### config.mk
export PLATFORM = asap7
export DESIGN_NAME = spm_host_if
export DESIGN_NICKNAME = d
export VERILOG_FILES = /design/src/rtl/spm_host_if.sv
export SDC_FILE = /design/constraint.sdc
export NUM_CORES = 1
export LEC_CHECK = 0
export CORE_ASPECT_RATIO = 1.25
export CORE_MARGIN = 0.75
export CORE_UTILIZATION = 35
export CORNER = BC
export CTS_CLUSTER_SIZE = 40
export DETAILED_ROUTE_END_ITERATION = 12
export DONT_BUFFER_PORTS = 1
export PLACE_DENSITY = 0.54
export SLEW_MARGIN = 20
export SYNTH_ARGS = -nofsm -noshare
export SYNTH_HDL_FRONTEND = slang
export SYNTH_SLANG_ARGS = --single-unit
export TNS_END_PERCENT = 100
### constraint.sdc
# times in ps, capacitances in fF
create_clock -name clk -period 166 [get_ports clk]
set_input_delay 8.3 -clock clk [delete_from_list [all_inputs] [get_ports clk]]
set_output_delay 8.3 -clock clk [all_outputs]
set_load 5 [all_outputs]
### src/rtl/spm_host_if.sv
// Host-side driver for the spm serial-parallel multiplier: loads x in parallel, streams y LSB-first,
// gathers the serial product into a parallel result. Define SPM_HOST_SIGNED_EN for a two's-complement product.
module spm_host_if #(
  parameter int WIDTH = 8,
  parameter int P_LAT = 1
) (
  input  logic                 clk,
  input  logic                 rst,
  input  logic                 in_valid,
  output logic                 in_ready,
  input  logic [WIDTH-1:0]     in_x,
  input  logic [WIDTH-1:0]     in_y,
  output logic [WIDTH-1:0]     spm_x,
  output logic                 spm_y,
  output logic                 spm_clr,
  input  logic                 spm_p,
  output logic                 out_valid,
  input  logic                 out_ready,
  output logic [2*WIDTH-1:0]   out_p
);

  localparam int RUNLEN = 2*WIDTH + P_LAT;
  localparam int CW     = $clog2(RUNLEN + 1);

  typedef enum logic [1:0] {IDLE, CLR, RUN, DONE} state_e;

  state_e               state_q;
  logic [CW-1:0]        cnt_q;
  logic [WIDTH-1:0]     ys_q;
  logic [WIDTH-1:0]     spm_x_q;
  logic                 in_ready_q;
  logic                 spm_y_q;
  logic                 spm_clr_q;
  logic                 out_valid_q;
  logic [2*WIDTH-1:0]   out_p_q;

  logic [CW-1:0]        idx_d;
  logic                 spm_y_d;
  logic                 ext_bit;

`ifdef SPM_HOST_SIGNED_EN
  assign ext_bit = ys_q[WIDTH-1];
`else
  assign ext_bit = 1'b0;
`endif

  // spm_y is registered, so the bit for the *next* RUN index is selected one cycle early.
  always_comb begin
    idx_d   = (state_q == CLR) ? '0 : cnt_q + 1'b1;
    spm_y_d = 1'b0;
    for (int unsigned i = 0; i < WIDTH; i++) begin
      if (idx_d == CW'(i)) spm_y_d = ys_q[i];
    end
    if (idx_d >= CW'(WIDTH) && idx_d < CW'(2*WIDTH)) spm_y_d = ext_bit;
  end

  always_ff @(posedge clk or negedge rst) begin
    if (!rst) begin
      state_q     <= IDLE;
      cnt_q       <= '0;
      ys_q        <= '0;
      spm_x_q     <= '0;
      in_ready_q  <= 1'b0;
      spm_y_q     <= 1'b0;
      spm_clr_q   <= 1'b0;
      out_valid_q <= 1'b0;
      out_p_q     <= '0;
    end else begin
      case (state_q)
        IDLE: begin
          if (in_valid && in_ready_q) begin
            spm_x_q    <= in_x;
            ys_q       <= in_y;
            spm_clr_q  <= 1'b1;
            spm_y_q    <= 1'b0;
            in_ready_q <= 1'b0;
            state_q    <= CLR;
          end else begin
            in_ready_q <= 1'b1;
          end
        end
        CLR: begin
          spm_clr_q <= 1'b0;
          cnt_q     <= '0;
          spm_y_q   <= spm_y_d;
          state_q   <= RUN;
        end
        RUN: begin
          cnt_q   <= idx_d;
          spm_y_q <= spm_y_d;
          if (cnt_q >= CW'(P_LAT)) out_p_q <= {spm_p, out_p_q[2*WIDTH-1:1]};
          if (cnt_q == CW'(RUNLEN-1)) begin
            out_valid_q <= 1'b1;
            state_q     <= DONE;
          end
        end
        DONE: begin
          if (out_ready) begin
            out_valid_q <= 1'b0;
            in_ready_q  <= 1'b1;
            state_q     <= IDLE;
          end
        end
        default: state_q <= IDLE;
      endcase
    end
  end

  assign in_ready  = in_ready_q;
  assign spm_x     = spm_x_q;
  assign spm_y     = spm_y_q;
  assign spm_clr   = spm_clr_q;
  assign out_valid = out_valid_q;
  assign out_p     = out_p_q;

endmodule

==> results of run 1 <==
==> through the flow <==
step / hold slack, ps / power, µW / util [%]
finish: 3.47 / 2670 / 51.9
global route: 1.92 / 2760 / 51.9
CTS: 2.89 / 2600 / 50.8
detailed placement: -7.53 / 2200 / 42.5
global placement: -7.46 / 2200 / 42.5
floorplan: -8.60 / 1960 / -
==> power by group through the flow <==
stage	clock [µW]	combinational [µW]	sequential, µW
after CTS	234	1590	774
after global routing	245	1720	798
final	228	1650	786
after detailed placement	0	1410	792
after floorplan	0	1190	775
after global placement	0	1400	792
==> path summary, 6_finish.rpt <==
path | end | slack, ps | cells after the start
setup / recovery | out_p[0] | -12 | 6
hold / removal | state_q[1] | 3 | 2
setup reg to reg | out_p[0] | -12 | 6
hold reg to reg | out_valid | 44 | 1
max in group asynchronous | out_p[13] | 138 | 2
min in group clk | out_valid | 5 | 5
==> timing repair <==
item / 4_1_cts / 5_1_grt
pin swaps: 2 / 9
hold buffers: 76 / 0
cloned: 2 / 2
resized for setup: 9 / 15
setup buffers: 7 / 2
setup endpoints to repair: 27 / 24
hold endpoints to repair: 66 / 0
==> logic make-up after synthesis <==
group,after synthesis
other cells,1
compound gates,70
buf+inv,50
simple gates,62
flops,43
==> area by class of cell <==
cell class,instances,area (µm²)
Clock inverter,2,0.175
Multi-Input combinational cell,132,13.6
Clock buffer,6,0.598
Sequential cell,43,16.3
Timing Repair Buffer,121,10.0
Fill cell,471,43.2
Tie cell,43,1.88
Inverter,36,1.75
Tap cell,78,2.27
==> cells in the final DEF, fill, tap and decap left out, types with 4 or more instances in the layout <==
cell and count:
OA21x2 20, DFFASRHQNx1 43, AO21x1 34, INVx1 29
NOR2x1 16, BUFx3 34, NAND2x2 12, NAND2x1 9
TIEHIx1 43, INVx2 4, BUFx6f 10, AO32x1 4
OAI21x1 4, AND3x1 7, BUFx2 82
==> flip-flops by register name (all words and copies together) (netlist names) <==
name and cells:
spm_clr 1, cnt_q 5, ys_q 8, out_p 16, spm_y 1, in_ready 1
state_q 2, out_valid 1, spm_x 8
==> metal layers <==
layer | track usage, % | vias up
M1 | - | 1005
M2 | 13.4 | 1371
M3 | 15.3 | 89
M4 | 2.45 | 27
M5 | 1.86 | 0
M6 | 0 | 0
M7 | 0 | -
==> impl_table.tex, run 1 <==
\begin{tabular}{lr}
\hline
Metric & Value \\
\hline
\multicolumn{2}{l}{\textbf{Clocking}} \\
H-tree depth reported by CTS & 2 \\
Worst skew pair latency & between 40 and 50 ps \\
CTS Root Buffer Type & BUFx2 \\
Largest buffer count on any clock path & 2 \\
Clock tree from TritonCTS & done \\
Num Clock Sinks & 43 \\
Total clock buffers created by CTS & 5 \\
Clock transition at the registers of the reported paths & 31 ps \\
\multicolumn{2}{l}{\textbf{Detailed routing}} \\
Number of routed nets with antenna violations & 0 \\
M2 layer wirelength in the final routing & 249 µm \\
Routed WL & 665 µm \\
Initial DRT Pass Iterations & 3 \\
Residual DRC & 0 \\
WL M3 & 351 µm \\
Routed wire length per instance & between 1 and 1.5 µm \\
Highest metal layer with signal wires & M5 \\
Routed via count & 2492 \\
1st-iter DRT viols & 46 \\
M4 Wirelength & 45 µm \\
Post-DR vias/cell & roughly 5.4 \\
\multicolumn{2}{l}{\textbf{Setup path}} \\
Beginning of the worst register-to-register path & cnt\_q[1] \\
Crit Path Max Fanout & 7 \\
Largest stage delay on the critical path & approximately 47 ps \\
Critical path class & reg2reg \\
Launch point of the critical path & cnt\_q[1] \\
Critical Path Source Type & register \\
Critical path required time & 194 ps \\
Crit end category & register \\
Total buffers and inverters traversed by the critical path & 2 \\
Critical path, cell by cell & BUFx6f, AND4x2, AOI21x1, BUFx6f, NAND2x1, OA21x2 \\
Cell with the largest stage delay on the worst path & DFFASRHQNx1 \\
Data arrival, critical path & roughly 210 ps \\
CP top delay family & flip-flops \\
Cell repeated most along the worst path & BUFx6f \\
\multicolumn{2}{l}{\textbf{Finish}} \\
Count of placed standard cells in the final layout, fillers left out & 461 \\
Number of nets in the layout & 403 \\
Antenna diode count & 0 \\
Final design instance area without fill & 46.7 µm² \\
Fraction of layout instances using a drive strength above 1 & 47.8\% \\
Area growth from synthesis to final layout & 44.9\% \\
\multicolumn{2}{l}{\textbf{Synthesis}} \\
Number of warnings printed during yosys synthesis & 1 \\
Arithmetic-cell share of the synthesized area counting full adders, half adders and majority gates & 0\% \\
Total standard cell area after synthesis & 32.2 µm² \\
Cell accounting for the most synthesized area & DFFASRHQNx1 \\
XOR/XNOR Fraction of Synth Area & 0\% \\
Synthesized-area fraction occupied by ao, oa, aoi and oai cells & 22.1\% \\
Proportion of synthesized flip-flops having asynchronous set or reset & 100\% \\
Largest cells by area after synthesis & DFFASRHQNx1 (51\%), AO21x1 (9.2\%), OA21x2 (6.3\%) \\
Simple-gate share of the synthesized area & 17.3\% \\
Gate Count Post-Synth & around 230 \\
Dominant combinational cell family by area after synthesis & compound AO/OA/AOI/OAI gates \\
Yosys top cell area share & around half \\
Commonest register cell after synthesis & DFFASRHQNx1 \\
Most common cell in the netlist & DFFASRHQNx1 \\
Synth top cells by count & DFFASRHQNx1 (43), AO21x1 (34), INVx1 (32) \\
Mean instance size in the synthesized netlist & between 0.1 and 0.15 µm² \\
Flip-flop and latch count after synthesis & between 40 and 50 \\
Distinct cell type count of the synthesized netlist & 27 \\
Sequential area share after synthesis & roughly 51\% \\
\multicolumn{2}{l}{\textbf{STA}} \\
Setup Viol. Count Final & 18 \\
Measured slew at the worst slew-check pin & 134 ps \\
Final TNS setup & -163 ps \\
Final Hold Violating Endpoints & 0 \\
Max-slew violation count & 0 \\
Worst setup skew after layout & between 4 and 5 ps \\
Maximum operating frequency & 5620 MHz \\
Unrepaired setup endpoints after global routing & true \\
Max-slew headroom at the worst pin & about 58\% \\
Minimum period implied by the final worst setup slack & 178 ps \\
Final critical-path share of the clock period & 107\% \\
Worst-case setup margin in the final layout & -12.1 ps \\
\multicolumn{2}{l}{\textbf{Global routing}} \\
Global-route congestion overflow total & 0 \\
Maximum number of pins on one net before global-route repair & between 40 and 50 \\
Vias in the first global route & 2417 \\
Global router's overall resource usage & 6.83\% \\
Global-route wire length before repair & 1080 µm \\
\multicolumn{2}{l}{\textbf{Floorplan}} \\
Number of standard-cell rows in the floorplan & 39 \\
Floorplan Core Area & 89.8 µm² \\
Die extent in x & between 10 and 15 µm \\
Die Footprint & 123 µm² \\
Starting density of the core & 35.8\% \\
Count of boundary I/O pins & 49 \\
Die Height & 12.2 µm \\
\multicolumn{2}{l}{\textbf{Power}} \\
Power density over the cells & 57200 nW/µm² \\
Cell Int Power & approximately 1500 µW \\
Power share of the sequential group & 29.5\% \\
Switching fraction of total power & between 40\% and 50\% \\
Worst VDD drop & 12.4 mV \\
Lkg Pwr & 0.0246 µW \\
Clock Power Share & 8.6\% \\
Relative contribution of combinational cells to total power & just over 60\% \\
Switching component of the power & 1130 µW \\
\multicolumn{2}{l}{\textbf{Min path}} \\
Path type of the worst min-delay path & in2async \\
\multicolumn{2}{l}{\textbf{Outcome}} \\
Violated checks & negative setup slack \\
Status & finished with violations \\
\multicolumn{2}{l}{\textbf{Place}} \\
Port bufs & 0 \\
Total cell area at the placement stage & 38.2 µm² \\
Cell Count Post-Placement & 364 \\
Setup slack at placement & -13.5 ps \\
HPWL after DPL & 436 µm \\
Routability Congestion & 0.495 \\
\multicolumn{2}{l}{\textbf{Run}} \\
Reported max-cap violation count & 0 \\
\hline
\end{tabular}
Note: power is estimated with default switching activity, not from simulation.
==> inputs of run 2 (changes only) <==
--- a/config.mk
+++ b/config.mk
@@ -5,14 +5,14 @@
 export SDC_FILE = /design/constraint.sdc
 export NUM_CORES = 1
 export LEC_CHECK = 0
+export BUFFER_PORTS_ARGS = -buffer_cell BUFx2_ASAP7_75t_R
 export CORE_ASPECT_RATIO = 1.25
 export CORE_MARGIN = 0.75
 export CORE_UTILIZATION = 35
 export CORNER = BC
 export CTS_CLUSTER_SIZE = 40
 export DETAILED_ROUTE_END_ITERATION = 12
-export DONT_BUFFER_PORTS = 1
-export PLACE_DENSITY = 0.54
+export PLACE_DENSITY = 0.59
 export SLEW_MARGIN = 20
 export SYNTH_ARGS = -nofsm -noshare
 export SYNTH_HDL_FRONTEND = slang
==> constraint.sdc (replaced) <==
# times in ps, capacitances in fF
create_clock -name clk -period 166 [get_ports clk]
set_input_delay 8.3 -clock clk [delete_from_list [all_inputs] [get_ports clk]]
set_output_delay 8.3 -clock clk [all_outputs]
set_load 0.5 [all_outputs]
==> run 2 against run 1 <==
Net effect: the run still ends with negative setup slack unresolved; sequential power down 2%; setup slack better by 6.8 ps; clock-buffer cell count up 1; cell area up 0.72%; via count up 3.9%; sequential cell count unchanged; non-clock buffer count up 17; critical path depth up 1; core utilization up 0.37 points; hold slack better by 2.3 ps; critical endpoint is now spm_y.
==> impl_table.tex, run 2 (synthesis gave the netlist of run 1 again) <==
\begin{tabular}{lr}
\hline
Metric & Value \\
\hline
\multicolumn{2}{l}{\textbf{Outcome}} \\
Violated checks & negative setup slack \\
Status & finished with violations \\
\multicolumn{2}{l}{\textbf{STA}} \\
Measured slew at the worst slew-check pin & 155 ps (+21.3 ps) \\
Worst setup skew after layout & 4.30 ps (-0.0372 ps) \\
Unrepaired setup endpoints after global routing & true \\
Max-slew violation count & 0 (unchanged) \\
Final critical-path share of the clock period & 103\% (-4.1 points) \\
Final Hold Violating Endpoints & 0 (unchanged) \\
Worst-case setup margin in the final layout & -5.21 ps (+6.84 ps) \\
Setup Viol. Count Final & 17 (-1) \\
Maximum operating frequency & 5840 MHz (+4.0\%) \\
Max-slew headroom at the worst pin & 51.5\% (-6.7 points) \\
Minimum period implied by the final worst setup slack & 171 ps (-6.84 ps) \\
Final TNS setup & -64.9 ps (+97.8 ps) \\
\multicolumn{2}{l}{\textbf{Finish}} \\
Fraction of layout instances using a drive strength above 1 & 47.3\% (-0.53 points) \\
Share of the core filled with cells & 52.3\% (+0.37 points) \\
Filler instances & 489 (+3.8\%) \\
Number of nets in the layout & 420 (+4.2\%) \\
Final design instance area without fill & 47.0 µm² (+0.72\%) \\
Commonest cells after routing, fill and taps aside & BUFx2 (110), DFFASRHQNx1 (43), TIEHIx1 (43), AO21x1 (34), INVx1 (28) \\
Antenna diode count & 0 (unchanged) \\
Area growth from synthesis to final layout & 46.0\% \\
Count of placed standard cells in the final layout, fillers left out & 478 (+3.7\%) \\
Seq. cell area & 16.3 µm² (unchanged) \\
Most frequent standard cell in the layout excluding fill and tap cells & BUFx2 \\
Largest register FFs & 16 (unchanged) \\
Area of the multi-input gates & 12.9 µm² (-5.6\%) \\
\multicolumn{2}{l}{\textbf{Floorplan}} \\
Die Height & 12.2 µm (unchanged) \\
Die Footprint & 123 µm² (unchanged) \\
Starting density of the core & 35.8\% (unchanged) \\
Die extent in x & 10.1 µm (unchanged) \\
Count of boundary I/O pins & 49 (unchanged) \\
Number of standard-cell rows in the floorplan & 39 (unchanged) \\
Floorplan Core Area & 89.8 µm² (unchanged) \\
\multicolumn{2}{l}{\textbf{Setup path}} \\
Data arrival, critical path & 198 ps (-8 ps) \\
Critical path required time & 193 ps (about the same) \\
Largest stage delay on the critical path & 46 ps (about the same) \\
Cell with the largest stage delay on the worst path & DFFASRHQNx1 \\
Critical path class & reg2reg \\
Critical path, cell by cell & BUFx6f, INVx2, AO21x1, OA211x2, OA21x2, OAI21x1, AO32x1 \\
Crit Path Max Fanout & 8 (+1) \\
Critical Path Source Type & register \\
Beginning of the worst register-to-register path & cnt\_q[1] \\
Crit end category & register \\
Worst setup slack for register-to-register paths & -5 ps (+7 ps) \\
Launch point of the critical path & cnt\_q[1] \\
\multicolumn{2}{l}{\textbf{Global routing}} \\
Global-route congestion overflow total & 0 (unchanged) \\
Global router's overall resource usage & 6.63\% (-0.20 points) \\
Vias in the first global route & 2525 (+4.5\%) \\
Global-route wire length before repair & 1060 µm (-2.2\%) \\
Maximum number of pins on one net before global-route repair & 44 (unchanged) \\
\multicolumn{2}{l}{\textbf{Place}} \\
HPWL after DPL & 427 µm (-2.2\%) \\
Port bufs & 48 (+48) \\
Cell Count Post-Placement & 405 (+11\%) \\
Total cell area at the placement stage & 40.9 µm² (+7.1\%) \\
Routability Congestion & 0.488 (-1.6\%) \\
\multicolumn{2}{l}{\textbf{Detailed routing}} \\
WL M3 & 353 µm (+0.57\%) \\
1st-iter DRT viols & 69 (+50\%) \\
Routed via count & 2589 (+3.9\%) \\
Number of routed nets with antenna violations & 0 (unchanged) \\
Initial DRT Pass Iterations & 2 (-1) \\
M2 layer wirelength in the final routing & 242 µm (-2.8\%) \\
Routed wire length per instance & 1.38 µm (-4.6\%) \\
Residual DRC & 0 (unchanged) \\
Post-DR vias/cell & 5.42 (+0.20\%) \\
M4 Wirelength & 42 µm (-6.7\%) \\
Routed WL & 658 µm (-1.1\%) \\
\multicolumn{2}{l}{\textbf{Power}} \\
Power density over the cells & 51900 nW/µm² (-9.1\%) \\
Lkg Pwr & 0.0245 µW (-0.56\%) \\
Worst VDD drop & 9.28 mV (-25\%) \\
\multicolumn{2}{l}{\textbf{Clocking}} \\
H-tree depth reported by CTS & 2 (unchanged) \\
Clock tree from TritonCTS & done \\
CTS Root Buffer Type & BUFx2 \\
Clock transition at the registers of the reported paths & 29 ps (-2 ps) \\
Largest buffer count on any clock path & 2 (unchanged) \\
Total clock buffers created by CTS & 5 (unchanged) \\
Num Clock Sinks & 43 (unchanged) \\
Worst skew pair latency & 41 ps (about the same) \\
\multicolumn{2}{l}{\textbf{Min path}} \\
Path type of the worst min-delay path & in2reg \\
Hold wc startpoint & in\_valid \\
\multicolumn{2}{l}{\textbf{Run}} \\
Reported max-cap violation count & 0 (unchanged) \\
\hline
\end{tabular}
[run 2: power breakdown]
group | internal [µW] | switching (µW)
registers | 639 | 130
logic | 785 | 643
clock network | 112 | 130
total | 1540 | 903
[run 2: final cells by class]
cell class / count / share of cell area, %
Clock buffer: 7 / 1.64
Clock inverter: 1 / 0.155
Tap cell: 78 / 4.84
Inverter: 36 / 3.79
Timing Repair Buffer: 138 / 23.5
Sequential cell: 43 / 34.7
Tie cell: 43 / 4.00
Multi-Input combinational cell: 132 / 27.4
[run 2: worst paths after layout]
path,endpoint,cells after the start
min in group asynchronous,out_p[0],3
worst min-delay path,spm_clr,4
worst min register to register,out_valid,1
worst max register to register,spm_y,7
worst max-delay path,spm_y,7
max in group asynchronous,spm_x[5],3
[run 2: worst max-delay path: cells and delay by family, from the launching register on]
kind | cells | cell delay [ps]
AO/OA/AOI/OAI | 5 | 84
flip-flops | 1 | 46
buffers and inverters | 2 | 26
[run 2: what timing repair did]
| item | 4_1_cts | 5_1_grt |
|---|---|---|
| hold buffers | 54 | 2 |
| gates resized for setup | 4 | 9 |
| pin swaps | 5 | 2 |
| endpoints found under the setup margin | 20 | 22 |
| setup buffers | 6 | 1 |
| hold endpoints to repair | 66 | 2 |
| cloned | 0 | 2 |
[run 2: layer usage]
metal | vias up | part of all wire [%] | GRT usage (%)
M7 | - | 0 | 0
M3 | 101 | 54 | 14.7
M2 | 1426 | 37 | 13.0
M6 | 0 | 0 | 0
M5 | 0 | 2.9 | 1.97
M4 | 23 | 6.4 | 2.42
M1 | 1039 | - | -
[run 2: through the flow]
step	worst slack [ps]	hold slack (ps)	total power (µW)
finish	-5.21	5.74	2440
CTS	-4.47	0.332	2410
floorplan	-7.32	-8.60	1790
global placement	-13.0	23.0	2080
detailed placement	-15.5	23.2	2080
global route	-10.5	3.82	2530
==> inputs of run 3 (changes only) <==
==> constraint.sdc (replaced) <==
# times in ps, capacitances in fF
create_clock -name clk -period 166 [get_ports clk]
set_input_delay 16.6 -clock clk [delete_from_list [all_inputs] [get_ports clk]]
set_output_delay 16.6 -clock clk [all_outputs]
set_load 0.5 [all_outputs]
==> run 3 against run 2 <==
Net effect: the run still ends with negative setup slack unresolved; maximum frequency barely moved; critical path depth fell by 1; routed wire length fell by 5.5%; sequential power barely moved; sequential share of layout area rose by 1.3 points; clock-buffer cell count did not move; sequential cell count did not move; combinational power barely moved; clock power barely moved; non-clock buffer count fell by 21; critical endpoint is now out_p[10].
==> impl_table.tex, run 3 (synthesis gave the netlist of run 1 again) <==
\begin{tabular}{lr}
\hline
Metric & Value \\
\hline
\multicolumn{2}{l}{\textbf{Outcome}} \\
Violated checks & negative setup slack \\
Status & finished with violations \\
\multicolumn{2}{l}{\textbf{Setup path}} \\
Crit Path Max Fanout & 10 (+2) \\
Critical Path Source Type & register \\
Critical path required time & 194 ps (about the same) \\
Crit end category & register \\
Data arrival, critical path & 200 ps (about the same) \\
Critical path class & reg2reg \\
\multicolumn{2}{l}{\textbf{Finish}} \\
Antenna diode count & 0 (unchanged) \\
Commonest cells after routing, fill and taps aside & BUFx2 (90), DFFASRHQNx1 (43), TIEHIx1 (43), AO21x1 (34), INVx1 (29) \\
Most frequent standard cell in the layout excluding fill and tap cells & BUFx2 \\
Area growth from synthesis to final layout & 40.8\% \\
Fraction of layout instances using a drive strength above 1 & 43.8\% (-3.5 points) \\
Number of nets in the layout & 399 (-5.0\%) \\
Largest register FFs & 16 (unchanged) \\
Final design instance area without fill & 45.3 µm² (-3.6\%) \\
Count of placed standard cells in the final layout, fillers left out & 457 (-4.4\%) \\
\multicolumn{2}{l}{\textbf{Power}} \\
Worst VDD drop & 8.91 mV (-4.0\%) \\
Final total power & 2420 µW (-1.0\%) \\
Lkg Pwr & 0.0234 µW (-4.6\%) \\
Power density over the cells & 53300 nW/µm² (+2.6\%) \\
\multicolumn{2}{l}{\textbf{Clocking}} \\
Num Clock Sinks & 43 (unchanged) \\
H-tree depth reported by CTS & 2 (unchanged) \\
Worst skew pair latency & 41 ps (about the same) \\
Clock transition at the registers of the reported paths & 30 ps (about the same) \\
Largest buffer count on any clock path & 2 (unchanged) \\
Total clock buffers created by CTS & 5 (unchanged) \\
Clock tree from TritonCTS & done \\
CTS Root Buffer Type & BUFx2 \\
\multicolumn{2}{l}{\textbf{Place}} \\
Port bufs & 48 (unchanged) \\
HPWL after DPL & 427 µm (unchanged) \\
Total cell area at the placement stage & 40.9 µm² (unchanged) \\
Cell Count Post-Placement & 405 (unchanged) \\
Routability Congestion & 0.488 (unchanged) \\
\multicolumn{2}{l}{\textbf{Floorplan}} \\
Die Height & 12.2 µm (unchanged) \\
Floorplan Core Area & 89.8 µm² (unchanged) \\
Starting density of the core & 35.8\% (unchanged) \\
Count of boundary I/O pins & 49 (unchanged) \\
Die extent in x & 10.1 µm (unchanged) \\
Die Footprint & 123 µm² (unchanged) \\
Number of standard-cell rows in the floorplan & 39 (unchanged) \\
\multicolumn{2}{l}{\textbf{STA}} \\
Worst-case setup margin in the final layout & -5.37 ps (-0.163 ps) \\
Worst setup skew after layout & 4.31 ps (+0.0120 ps) \\
Maximum operating frequency & 5840 MHz (about the same) \\
Setup Viol. Count Final & 17 (unchanged) \\
Max-slew headroom at the worst pin & 51.1\% (-0.40 points) \\
Measured slew at the worst slew-check pin & 157 ps (+1.29 ps) \\
Max-slew violation count & 0 (unchanged) \\
Unrepaired setup endpoints after global routing & true \\
Final critical-path share of the clock period & 103\% (about the same) \\
Minimum period implied by the final worst setup slack & 171 ps (+0.163 ps) \\
Final Hold Violating Endpoints & 0 (unchanged) \\
\multicolumn{2}{l}{\textbf{Detailed routing}} \\
Routed WL & 622 µm (-5.5\%) \\
1st-iter DRT viols & 57 (-17\%) \\
Initial DRT Pass Iterations & 2 (unchanged) \\
WL M3 & 330 µm (-6.5\%) \\
Post-DR vias/cell & 5.44 (+0.39\%) \\
Number of routed nets with antenna violations & 0 (unchanged) \\
Routed via count & 2485 (-4.0\%) \\
Routed wire length per instance & 1.36 µm (-1.1\%) \\
Residual DRC & 0 (unchanged) \\
M2 layer wirelength in the final routing & 236 µm (-2.5\%) \\
M4 Wirelength & 37 µm (-12\%) \\
\multicolumn{2}{l}{\textbf{Global routing}} \\
Global router's overall resource usage & 6.36\% (-0.26 points) \\
Global-route wire length before repair & 1010 µm (-4.2\%) \\
Vias in the first global route & 2378 (-5.8\%) \\
Global-route congestion overflow total & 0 (unchanged) \\
Maximum number of pins on one net before global-route repair & 44 (unchanged) \\
\multicolumn{2}{l}{\textbf{Run}} \\
Reported max-cap violation count & 0 (unchanged) \\
\multicolumn{2}{l}{\textbf{Min path}} \\
Path type of the worst min-delay path & in2async \\
\hline
\end{tabular}
run 3: cell type report:
cell class              instances  area [µm²]
fillers                       499        44.5
clock buffers                   7       0.773
well taps                      78        2.27
tie cells                      43        1.88
multi-input cells             132        12.9
clock inverters                 1      0.0729
flip-flops and latches         43        16.3
repair buffers                117        9.40
inverters                      36        1.75
run 3: final timing paths:
kind / cells past startpoint / slack [ps] / to / from
setup / recovery: 6 / -5 / out_p[10] / cnt_q[1]
hold / removal: 2 / 6 / out_p[0] / rst
setup reg to reg: 6 / -5 / out_p[10] / cnt_q[1]
hold reg to reg: 1 / 44 / out_valid / out_valid
max in group asynchronous: 2 / 123 / ys_q[3] / rst
min in group clk: 4 / 6 / out_valid / out_ready
run 3: power breakdown:
group          leakage [µW]  internal, µW  total [µW]  switching [µW]
logic                0.0176           770        1400             633
registers           0.00510           639         769             129
clock network      0.000647           112         242             130
run 3: worst max-delay path, stage by stage, from the launching register on:
cell	delay [ps]
DFFASRHQNx1	46
BUFx6f	17
AND4x2	28
AOI21x1	15
BUFx6f	23
NAND2x1	9
OA21x2	17
run 3: timing repair:
| action | CTS | global route |
|---|---|---|
| hold buffers | 34 | 2 |
| setup endpoints to repair | 20 | 18 |
| setup buffers | 6 | 1 |
| gates cloned | 0 | 1 |
| resized for setup | 4 | 2 |
| pin swaps | 5 | 2 |
| endpoints found under the hold margin | 20 | 3 |
run 3: stage by stage:
stage / setup slack [ps] / TNS (ps) / hold slack [ps] / utilization [%]
6_report: -5.37 / -67.7 / 5.56 / 50.4
3_3_place_gp: -13.0 / -76.7 / 31.3 / 45.5
3_5_place_dp: -15.5 / -93.8 / 31.5 / 45.5
5_1_grt: -11.1 / -159 / 2.40 / 50.4
4_1_cts: -4.47 / -50.5 / 0.877 / 50.0
2_1_floorplan: -7.32 / -7.32 / -0.303 / -
run 3: per-layer routing:
| metal | vias to the layer above | share of wire, % | GRT usage [%] |
|---|---|---|---|
| M7 | - | 0 | 0 |
| M3 | 90 | 53 | 13.8 |
| M5 | 0 | 2.9 | 1.97 |
| M6 | 0 | 0 | 0 |
| M2 | 1375 | 38 | 13.0 |
| M4 | 23 | 5.9 | 2.22 |
| M1 | 997 | - | - |
